<file path="src/rtl/ecc_pkg.sv">
// Shared field constants, exponent helpers and controller state encoding
// for the Fermat-inversion block that sits on the modular multiplier.
package ecc_pkg;

    // Default field: operand width and prime (overridable per instance)
    localparam int           W = 256;
    localparam logic [W-1:0] P = 256'h7;
    localparam logic [W-1:0] E = P - 2;

    typedef enum logic [2:0] {
        IDLE     = 3'd0,
        SQR_REQ  = 3'd1,
        SQR_WAIT = 3'd2,
        MUL_REQ  = 3'd3,
        MUL_WAIT = 3'd4,
        FIN      = 3'd5
    } state_t;

    // Index of the most significant set bit; 0 when e is 0 or 1
    function automatic int msb_index(input logic [W-1:0] e);
        int idx;
        idx = 0;
        for (int k = 0; k < W; k++) begin
            if (e[k]) idx = k;
        end
        return idx;
    endfunction

    // Exponent bit select; with a constant exponent this folds to a small mux
    function automatic logic exp_bit(input logic [W-1:0] e, input int idx);
        return e[idx];
    endfunction

endpackage

</file>
<file path="src/rtl/mod_inv_fermat.sv">
// Modular inverse a^(P-2) mod P by left-to-right square-and-multiply.
// Every square/multiply is issued to an external modular multiplier over a
// start/done handshake; the running power r is the only product held here.
module mod_inv_fermat #(
    parameter int           W = ecc_pkg::W,
    parameter logic [W-1:0] P = ecc_pkg::P
) (
    input  logic         clk,
    input  logic         rst,
    input  logic         start,
    input  logic [W-1:0] a_in,
    output logic         busy,
    output logic         done,
    output logic         err,
    output logic [W-1:0] inv_out,
    output logic         mul_start,
    output logic [W-1:0] mul_x,
    output logic [W-1:0] mul_y,
    input  logic [W-1:0] mul_res,
    input  logic         mul_done
);
    import ecc_pkg::*;

    // Exponent and the position of its leading one, both elaboration-time
    localparam logic [W-1:0] EXP = P - 2;
    localparam int           TOP = msb_index(EXP);
    localparam int           IW  = $clog2(W);

    state_t         state;
    state_t         state_nx;
    logic [W-1:0]   a;
    logic [W-1:0]   r;
    logic [IW-1:0]  i;
    logic           bit_set;
    logic           last_bit;

    assign bit_set  = exp_bit(EXP, int'(i));
    assign last_bit = (i == '0);

    // State register
    always_ff @(posedge clk) begin
        if (rst) state <= IDLE;
        else     state <= state_nx;
    end

    // Next-state: one square per remaining exponent bit, plus a multiply
    // after each square whose bit is set
    always_comb begin
        state_nx = state;
        case (state)
            IDLE: begin
                if (start) begin
                    if (a_in == '0)    state_nx = FIN;
                    else if (TOP == 0) state_nx = FIN;
                    else               state_nx = SQR_REQ;
                end
            end
            SQR_REQ:  state_nx = SQR_WAIT;
            SQR_WAIT: begin
                if (mul_done) begin
                    if (bit_set)       state_nx = MUL_REQ;
                    else if (last_bit) state_nx = FIN;
                    else               state_nx = SQR_REQ;
                end
            end
            MUL_REQ:  state_nx = MUL_WAIT;
            MUL_WAIT: begin
                if (mul_done) begin
                    if (last_bit) state_nx = FIN;
                    else          state_nx = SQR_REQ;
                end
            end
            FIN:      state_nx = IDLE;
            default:  state_nx = IDLE;
        endcase
    end

    // Datapath: operand latch, running power, bit index and result.
    // The result is written on the transition into FIN so it is already
    // valid while done is high, and is otherwise left untouched.
    always_ff @(posedge clk) begin
        if (rst) begin
            a       <= '0;
            r       <= '0;
            i       <= '0;
            err     <= 1'b0;
            inv_out <= '0;
        end else begin
            case (state)
                IDLE: begin
                    if (start) begin
                        a   <= a_in;
                        r   <= a_in;
                        i   <= IW'(TOP - 1);
                        err <= (a_in == '0);
                        if (a_in == '0)    inv_out <= '0;
                        else if (TOP == 0) inv_out <= a_in;
                    end
                end
                SQR_WAIT: begin
                    if (mul_done) begin
                        r <= mul_res;
                        if (!bit_set) begin
                            if (last_bit) inv_out <= mul_res;
                            else          i <= i - 1'b1;
                        end
                    end
                end
                MUL_WAIT: begin
                    if (mul_done) begin
                        r <= mul_res;
                        if (last_bit) inv_out <= mul_res;
                        else          i <= i - 1'b1;
                    end
                end
                default: ;
            endcase
        end
    end

    // Outputs decoded from state; operands come straight from r and a,
    // which only change on mul_done, so they stay stable through each request
    always_comb begin
        busy      = (state != IDLE);
        done      = (state == FIN);
        mul_start = (state == SQR_REQ) || (state == MUL_REQ);
        mul_x     = r;
        mul_y     = ((state == MUL_REQ) || (state == MUL_WAIT)) ? a : r;
    end

endmodule

</file>
<file path="config.mk">
export PLATFORM = asap7
export DESIGN_NAME = mod_inv_fermat
export DESIGN_NICKNAME = d
export VERILOG_FILES = /design/src/rtl/ecc_pkg.sv /design/src/rtl/mod_inv_fermat.sv
export SDC_FILE = /design/constraint.sdc
export NUM_CORES = 2
export LEC_CHECK = 0
export ABC_AREA = 1
export BUFFER_PORTS_ARGS = -buffer_cell BUFx2_ASAP7_75t_R
export CORE_AREA = 1.5 1.5 42.5 42.7
export CORNER = WC
export CTS_CLUSTER_DIAMETER = 10
export DETAILED_ROUTE_END_ITERATION = 8
export DIE_AREA = 0 0 44 44.2
export GPL_ROUTABILITY_DRIVEN = 0
export GPL_TIMING_DRIVEN = 0
export PLACE_DENSITY = 0.68
export SLEW_MARGIN = 20
export SYNTH_ARGS = -nofsm -noshare
export SYNTH_HDL_FRONTEND = slang
export SYNTH_SLANG_ARGS = --single-unit
</file>
<file path="constraint.sdc">
# times in ps, capacitances in fF
create_clock -name clk -period 620 [get_ports clk]
set_input_delay 0 -clock clk [delete_from_list [all_inputs] [get_ports clk]]
set_output_delay 0 -clock clk [all_outputs]
set_load 10 [all_outputs]
</file>
<file path="asap7_excerpts/config.mk">
# Some lines of asap7/config.mk
# The design's config.mk overrides what is set with ?=.
export DONT_USE_CELLS          = *x1p*_ASAP7* *xp*_ASAP7*
export DONT_USE_CELLS          += SDF* ICG*
export PLACE_DENSITY ?= 0.60
export MIN_ROUTING_LAYER       ?= M2
export MIN_CLK_ROUTING_LAYER   ?= M4
export MAX_ROUTING_LAYER       ?= M7
</file>
<file path="asap7_excerpts/tech.lef">
# Some lines of asap7/lef/asap7_tech_1x_201209.lef
LAYER M1
  TYPE ROUTING ;
  DIRECTION VERTICAL ;
  PITCH 0.036 ;
  WIDTH 0.018 ;
END M1
LAYER M2
  TYPE ROUTING ;
  DIRECTION HORIZONTAL ;
  WIDTH 0.018 ;
  PITCH 0.045 0.036 ;
END M2
LAYER M3
  TYPE ROUTING ;
  DIRECTION VERTICAL ;
  PITCH 0.036 ;
  WIDTH 0.018 ;
END M3
LAYER M4
  TYPE ROUTING ;
  DIRECTION HORIZONTAL ;
  PITCH 0.048 ;
  WIDTH 0.024 ;
END M4
LAYER M5
  TYPE ROUTING ;
  DIRECTION VERTICAL ;
  PITCH 0.048 ;
  WIDTH 0.024 ;
END M5
LAYER M6
  TYPE ROUTING ;
  DIRECTION HORIZONTAL ;
  PITCH 0.064 ;
  WIDTH 0.032 ;
END M6
LAYER M7
  TYPE ROUTING ;
  DIRECTION VERTICAL ;
  PITCH 0.064 ;
  WIDTH 0.032 ;
  TYPE ROUTING ;
  DIRECTION VERTICAL ;
END M7
# Some lines of asap7/lef/asap7sc7p5t_28_R_1x_220121a.lef
SITE asap7sc7p5t
  CLASS CORE ;
  SIZE 0.054 BY 0.270 ;
END asap7sc7p5t
</file>
<file path="asap7_excerpts/setRC.tcl">
# Some lines of asap7/setRC.tcl
# Resistance in kohm and capacitance in fF, per um of wire. Final timing uses extracted values instead.
set_layer_rc -layer M2 -resistance 4.62311E-02 -capacitance 1.84542E-01
set_layer_rc -layer M3 -resistance 3.63251E-02 -capacitance 1.53955E-01
set_layer_rc -layer M4 -resistance 2.03083E-02 -capacitance 1.89434E-01
set_layer_rc -layer M5 -resistance 1.93005E-02 -capacitance 1.71593E-01
set_layer_rc -layer M6 -resistance 1.18619E-02 -capacitance 1.76146E-01
set_layer_rc -layer M7 -resistance 1.25311E-02 -capacitance 1.47030E-01
set_wire_rc -signal -resistance 3.23151E-02 -capacitance 1.73323E-01
set_wire_rc -clock -resistance 5.13971E-02 -capacitance 1.44549E-01
</file>
<file path="asap7_excerpts/cells.lib">
/* Parts of the Liberty data used for synthesis and timing (excerpt, values as in the source).
   Cells: for some kinds of gate, the type with the most total area after synthesis. It also covers
   part of the worst setup path after layout. Some of that path's arcs have their delay table, in
   full. Units and nominal conditions, the same in each file, are given once. Other cells,
   attributes and tables are omitted. */
/* asap7/lib/NLDM/asap7sc7p5t_AO_RVT_SS_nldm_211120.lib.gz */
library (asap7sc7p5t_AO_RVT_SS_nldm_211120) {
  delay_model : table_lookup;
  capacitive_load_unit (1,ff);
  leakage_power_unit : "1pW";
  time_unit : "1ps";
  voltage_unit : "1V";
  input_threshold_pct_fall : 50;
  input_threshold_pct_rise : 50;
  nom_temperature : 100;
  nom_voltage : 0.63;
  output_threshold_pct_fall : 50;
  output_threshold_pct_rise : 50;
  slew_lower_threshold_pct_fall : 10;
  slew_lower_threshold_pct_rise : 10;
  slew_upper_threshold_pct_fall : 90;
  slew_upper_threshold_pct_rise : 90;
  operating_conditions (PVT_0P63V_100C) {
    process : 1;
    temperature : 100;
    voltage : 0.63;
  }
  cell (AO21x1_ASAP7_75t_R) {
    area : 0.08748;
    leakage_power () {
      value : 1595.57;
    }
    pin (Y) {
      direction : output;
      function : "(A1 * A2) + (B)";
    }
    pin (A1) {
      direction : input;
      capacitance : 0.514506;
      rise_capacitance : 0.514506;
      fall_capacitance : 0.50706;
    }
    pin (A2) {
      direction : input;
      capacitance : 0.528252;
      rise_capacitance : 0.528014;
      fall_capacitance : 0.528252;
    }
    pin (B) {
      direction : input;
      capacitance : 0.529141;
      rise_capacitance : 0.525341;
      fall_capacitance : 0.529141;
    }
  }
}
/* asap7/lib/NLDM/asap7sc7p5t_INVBUF_RVT_SS_nldm_220122.lib.gz */
library (asap7sc7p5t_INVBUF_RVT_SS_nldm_211120) {
  lu_table_template (delay_template_7x7_x1) {
    variable_1 : input_net_transition;
    variable_2 : total_output_net_capacitance;
  }
  cell (BUFx2_ASAP7_75t_R) {
    area : 0.0729;
    leakage_power () {
      value : 1885.9;
    }
    pin (Y) {
      direction : output;
      function : "A";
    }
    pin (A) {
      direction : input;
      capacitance : 0.5065;
      rise_capacitance : 0.5065;
      fall_capacitance : 0.506375;
    }
  }
  cell (BUFx6f_ASAP7_75t_R) {
    area : 0.1458;
    pin (Y) {
      direction : output;
      function : "A";
      timing () {
        related_pin : "A";
        timing_sense : positive_unate;
        timing_type : combinational;
        cell_fall (delay_template_7x7_x1) {
          index_1 ("5, 10, 20, 40, 80, 160, 320");
          index_2 ("2.88, 5.76, 11.52, 23.04, 46.08, 92.16, 184.32");
          values ( \
            "23.4347, 26.8166, 32.4494, 42.4492, 61.4884, 99.0754, 174.014", \
            "25.3251, 28.6431, 34.2268, 44.2316, 63.2571, 100.827, 175.808", \
            "28.8082, 32.1925, 37.8381, 47.8333, 66.8814, 104.484, 179.415", \
            "35.6888, 39.0962, 44.7122, 54.6717, 73.7153, 111.175, 186.126", \
            "45.8207, 49.4843, 55.4354, 65.6246, 84.6795, 122.125, 197.015", \
            "59.1864, 63.2342, 69.599, 80.1976, 99.4632, 136.81, 211.456", \
            "76.2117, 80.7925, 87.8708, 99.0524, 118.571, 156.154, 230.7" \
          );
        }
      }
    }
    pin (A) {
      direction : input;
      capacitance : 1.11924;
      rise_capacitance : 1.11924;
      fall_capacitance : 1.11802;
    }
  }
  cell (INVx2_ASAP7_75t_R) {
    area : 0.05832;
    pin (Y) {
      direction : output;
      function : "!A";
      timing () {
        related_pin : "A";
        timing_sense : negative_unate;
        timing_type : combinational;
        cell_fall (delay_template_7x7_x1) {
          index_1 ("5, 10, 20, 40, 80, 160, 320");
          index_2 ("1.44, 2.88, 5.76, 11.52, 23.04, 46.08, 92.16");
          values ( \
            "7.64839, 11.1772, 18.1694, 32.1173, 59.9632, 115.725, 227.122", \
            "9.46342, 13.0007, 20.0403, 33.9318, 61.8148, 117.44, 228.859", \
            "12.669, 16.7959, 23.8112, 37.7325, 65.6073, 121.241, 232.515", \
            "17.0873, 22.8326, 31.5101, 45.5291, 73.4547, 129.268, 240.304", \
            "23.0666, 31.2309, 43.3065, 60.842, 88.9141, 143.928, 254.577", \
            "31.041, 42.288, 59.2652, 84.1483, 119.386, 175.811, 286.956", \
            "41.5641, 57.5085, 81.2322, 115.708, 165.692, 236.708, 349.171" \
          );
        }
      }
    }
    pin (A) {
      direction : input;
      capacitance : 1.10936;
      rise_capacitance : 1.10936;
      fall_capacitance : 1.10765;
    }
  }
}
/* asap7/lib/NLDM/asap7sc7p5t_OA_RVT_SS_nldm_211120.lib.gz */
library (asap7sc7p5t_OA_RVT_SS_nldm_211120) {
  cell (OA21x2_ASAP7_75t_R) {
    area : 0.10206;
    leakage_power () {
      value : 2495.68;
    }
    pin (Y) {
      direction : output;
      function : "(A1 * B) + (A2 * B)";
    }
    pin (A1) {
      direction : input;
      capacitance : 0.513005;
      rise_capacitance : 0.508331;
      fall_capacitance : 0.513005;
    }
    pin (A2) {
      direction : input;
      capacitance : 0.542924;
      rise_capacitance : 0.542924;
      fall_capacitance : 0.542145;
    }
    pin (B) {
      direction : input;
      capacitance : 0.531608;
      rise_capacitance : 0.531608;
      fall_capacitance : 0.525547;
    }
  }
}
/* asap7/lib/NLDM/asap7sc7p5t_SEQ_RVT_SS_nldm_220123.lib */
library (asap7sc7p5t_SEQ_RVT_SS_nldm_220123) {
  cell (DFFHQNx1_ASAP7_75t_R) {
    area : 0.2916;
    leakage_power () {
      value : 3148.24;
    }
    pin (QN) {
      direction : output;
      function : "IQN";
    }
    pin (CLK) {
      direction : input;
      capacitance : 0.446638;
      rise_capacitance : 0.446567;
      fall_capacitance : 0.446638;
    }
    pin (D) {
      direction : input;
      capacitance : 0.524726;
      rise_capacitance : 0.524726;
      fall_capacitance : 0.518657;
    }
    ff (IQN,IQNN) {
      clocked_on : "CLK";
      next_state : "!D";
    }
  }
}
/* asap7/lib/NLDM/asap7sc7p5t_SIMPLE_RVT_SS_nldm_211120.lib.gz */
library (asap7sc7p5t_SIMPLE_RVT_SS_nldm_211120) {
  cell (NAND2x1_ASAP7_75t_R) {
    area : 0.08748;
    leakage_power () {
      value : 1019.9;
    }
    pin (Y) {
      direction : output;
      function : "(!A) + (!B)";
    }
    pin (A) {
      direction : input;
      capacitance : 0.924899;
      rise_capacitance : 0.924899;
      fall_capacitance : 0.89242;
    }
    pin (B) {
      direction : input;
      capacitance : 0.924444;
      rise_capacitance : 0.924352;
      fall_capacitance : 0.924444;
    }
  }
}
</file>
# Cells and area after synthesis, for the excerpt's cell types
# synth_cell_usage
cell	n	total_area_um2
DFFHQNx1	781	227.740
NAND2x1	604	52.838
OA21x2	515	52.561
BUFx2	672	48.989
AO21x1	524	45.840
INVx2	1	0.058
other types (17)	2305	202.195
total	5402	630.220

# Slew, load and delay along the final worst setup path
# Loads are pin plus wire capacitance. Wire resistance can move a delay away from a plain table lookup.
# layout_path_start
path_kind	reg2out
launch_clk_at_ps	156.9
# layout_arcs
cell	arc	edge_in_out	wire_delay_in_ps	input_transition_ps	fanout	load_cap_fF	arc_delay_ps	out_arrival_ps
DFFHQNx1	CLK to QN	rise to rise	0.0	23.6	2	1.87	87.0	243.9
INVx2	A to Y	rise to fall	0.1	45.3	6	3.98	27.3	271.3
OR3x1	B to Y	fall to fall	0.4	31.1	2	2.33	59.1	330.7
AND2x4	A to Y	fall to fall	0.2	36.1	8	11.07	49.5	380.4
BUFx6f	A to Y	fall to fall	1.7	39.2	11	23.52	45.0	427.2
BUFx6f	A to Y	fall to fall	18.3	76.8	10	11.89	54.4	499.9
NOR2x1	B to Y	fall to rise	1.0	30.3	1	0.78	19.0	519.9
AO21x1	B to Y	rise to rise	0.1	23.4	1	3.58	44.4	564.3
BUFx6f	A to Y	rise to rise	1.3	59.6	1	10.42	45.8	611.5
# layout_path_end
arrival_ps	613.0
t_required_ps	620.0
slack_ps	7.0

==> metrics.cfg <==
[outcome]
status = finished, final reports clean

[global_route]
grt_max_degree = 22
grt_overflow = 0
grt_usage = 0.161
grt_pass1_wl_mm = 37.6
grt_pass1_vias = 55200

[timing]
setup_viol = 0
setup_slack_ps = 6.97
max_slew_margin = 0.435
min_period_ps = 613
fin_crit_sh = 0.989
rsz0062_at_grt = true
finalHoldViolations = 0
fmax_ghz = 1.63
finalClockSkew_ps = 22.4
finalSetupTns_ps = 0
maxSlewViolCount = 0
worstMarginPinSlew_ps = 181

[route]
totalWireLength_mm = 29.1
dr.pass1.iters = 4
antenna_left = 0
vias = 67400
post-route-drc-count = 0
drtIter0Drc = 1100
via_per_inst = 7.28
wire_per_inst_um = 3.14

[power]
p_leak_nw = 12700
peakVddDrop_mv = 4.13
power_density_nw_per_um2 = 11000

[critical_path]
cp-end-kind = output port
criticalPathCategory = reg2out
arrival_ps = 613
cp.required_ps = 620
worstPathMaxFanout = 11
critPathLaunchType = flip-flop

[floorplanning]
die_area_um2 = 1940
rows = 152
die_w_um = 44
core_area_um2 = 1680
pin_count = 1288
fp.dieH_um = 44.2
start_util = 0.375

[yosys]
yosysWarnings = 1
ys_types = 23
yosysSeqAreaShare = 0.361
synth_largest_area_cell = DFFHQNx1
ys_ff_latch = 781
yosysTopAreaCellShare = 0.361
netlist_area_um2 = 630
syn_area_per_cell_um2 = 0.117
yosys-top-cells-area = DFFHQNx1 (36%), NAND2x1 (8.4%), OA21x2 (8.3%)
synthesis.nets = 5918
synthCells = 5402

[cts]
clk_latency_ps = 163
numClockSinks = 781
cts_buffer_depth = 3
cts_root_buf = BUFx8
htreeDepth = 2
cts_tree = built
path_clk_slew_ps = 25
cts_made_buffers = 51

[cells_and_area]
syn2layout_area_growth_pct = 46.5
final_nets = 9346
mostFrequentLayoutCells = BUFx2 (3751), DFFHQNx1 (781), NAND2x1 (596)
n_antenna_cell = 0
fin_area_um2 = 923
layout-drive-gt1-share = 0.618
final_common_cell = BUFx2

[placement]
io_buffers = 1286
dp_hpwl_mm = 21.2
post_dp_cell_area_um2 = 735
dp_slack_ps = -119

[job]
max_cap_viol_count = 0

[hold_path]
hold_path_class = in2reg

## routing by layer
layer / track usage / vias up / routed length, um
M1: - / 24000 / -
M2: 0.331 / 35400 / 8740
M3: 0.313 / 6796 / 13400
M4: 0.0955 / 1153 / 5270
M5: 0.0500 / 34 / 1600
M6: 0.00182 / 29 / 37
M7: 0.00147 / - / 38
## logic make-up (layout without fill, tap and decap cells)
family,Yosys count,after routing,synth area share
AO/OA/AOI/OAI,1824,1824,0.302
XOR/XNOR,3,3,0.000763
buffers and inverters,1216,4684,0.117
flip-flops,781,781,0.361
AND/OR/NAND/NOR,1578,1578,0.220
## layout make-up
type | instances | area, um^2
multi-input combinational | 3405 | 330
fill | 7849 | 759
tap | 381 | 11.1
clock inverter | 17 | 3.21
inverter | 529 | 23.3
timing repair buffer | 3377 | 252
buffer | 685 | 56.6
sequential | 781 | 228
clock buffer | 76 | 19.8
## stage by stage
stage	hold WS, ps	total power, W	util	std cells
6_report	5.90	0.0101	0.549	9251
4_1_cts	-81.1	0.00983	0.518	8610
3_5_place_dp	58.5	0.00834	0.437	7069
5_1_grt	-1.48	0.0104	0.549	9251
3_3_place_gp	59.7	0.00831	0.437	7069
2_1_floorplan	25.2	0.00700	-	5402
## sequential cells by signal, summed over array words and instances, names as in the netlist
signal / flops
a: 256
bit_set: 1
err: 1
i: 8
inv_out: 256
mul_x: 256
state: 3
## path summary, 6_finish.rpt
kind,startpoint,to,slack [ps],depth (start not counted)
hold / removal,mul_res[200],inv_out[200],6,8
setup reg to reg,state[0],inv_out[114],8,15
hold reg to reg,inv_out[190],inv_out[190],93,3
setup / recovery,state[0],mul_y[164],7,8
## power by group
part	leakage [nW]	internal (W)	switching [W]	total [W]
logic	10100	0.00262	0.00445	0.00709
clock network	462	0.000543	0.000481	0.00102
registers	2120	0.00185	0.000177	0.00203
## timing repair
| item | CTS | global route |
|---|---|---|
| gates resized for setup | 299 | 237 |
| endpoints found under the setup margin | 1010 | 879 |
| setup buffers | 10 | 11 |
| gates cloned | 3 | 2 |
| hold buffers | 1436 | 629 |
| endpoints found under the hold margin | 774 | 640 |
| pin swaps | 2 | 4 |
## worst max-delay path, stage by stage, from the launching register on
cell and delay [ps]:
DFFHQNx1 87, INVx2 27, OR3x1 59, AND2x4 50
BUFx6f 45, BUFx6f 54, NOR2x1 19, AO21x1 44
BUFx6f 46
## synthesized netlist by cell type, drive strengths merged
master  number
AND2       522
AND3        10
AND4         1
AO21       524
AOI21      265
AOI211       3
BUF        687
DFFHQN     781
INV        529
NAND2      605
NAND3        1
NOR2       430
NOR3         1
OA21       515
OA211      259
OAI21      258
OR2          1
OR3          6
OR4          1
XOR2         3
(Power assumes the default switching activity.)
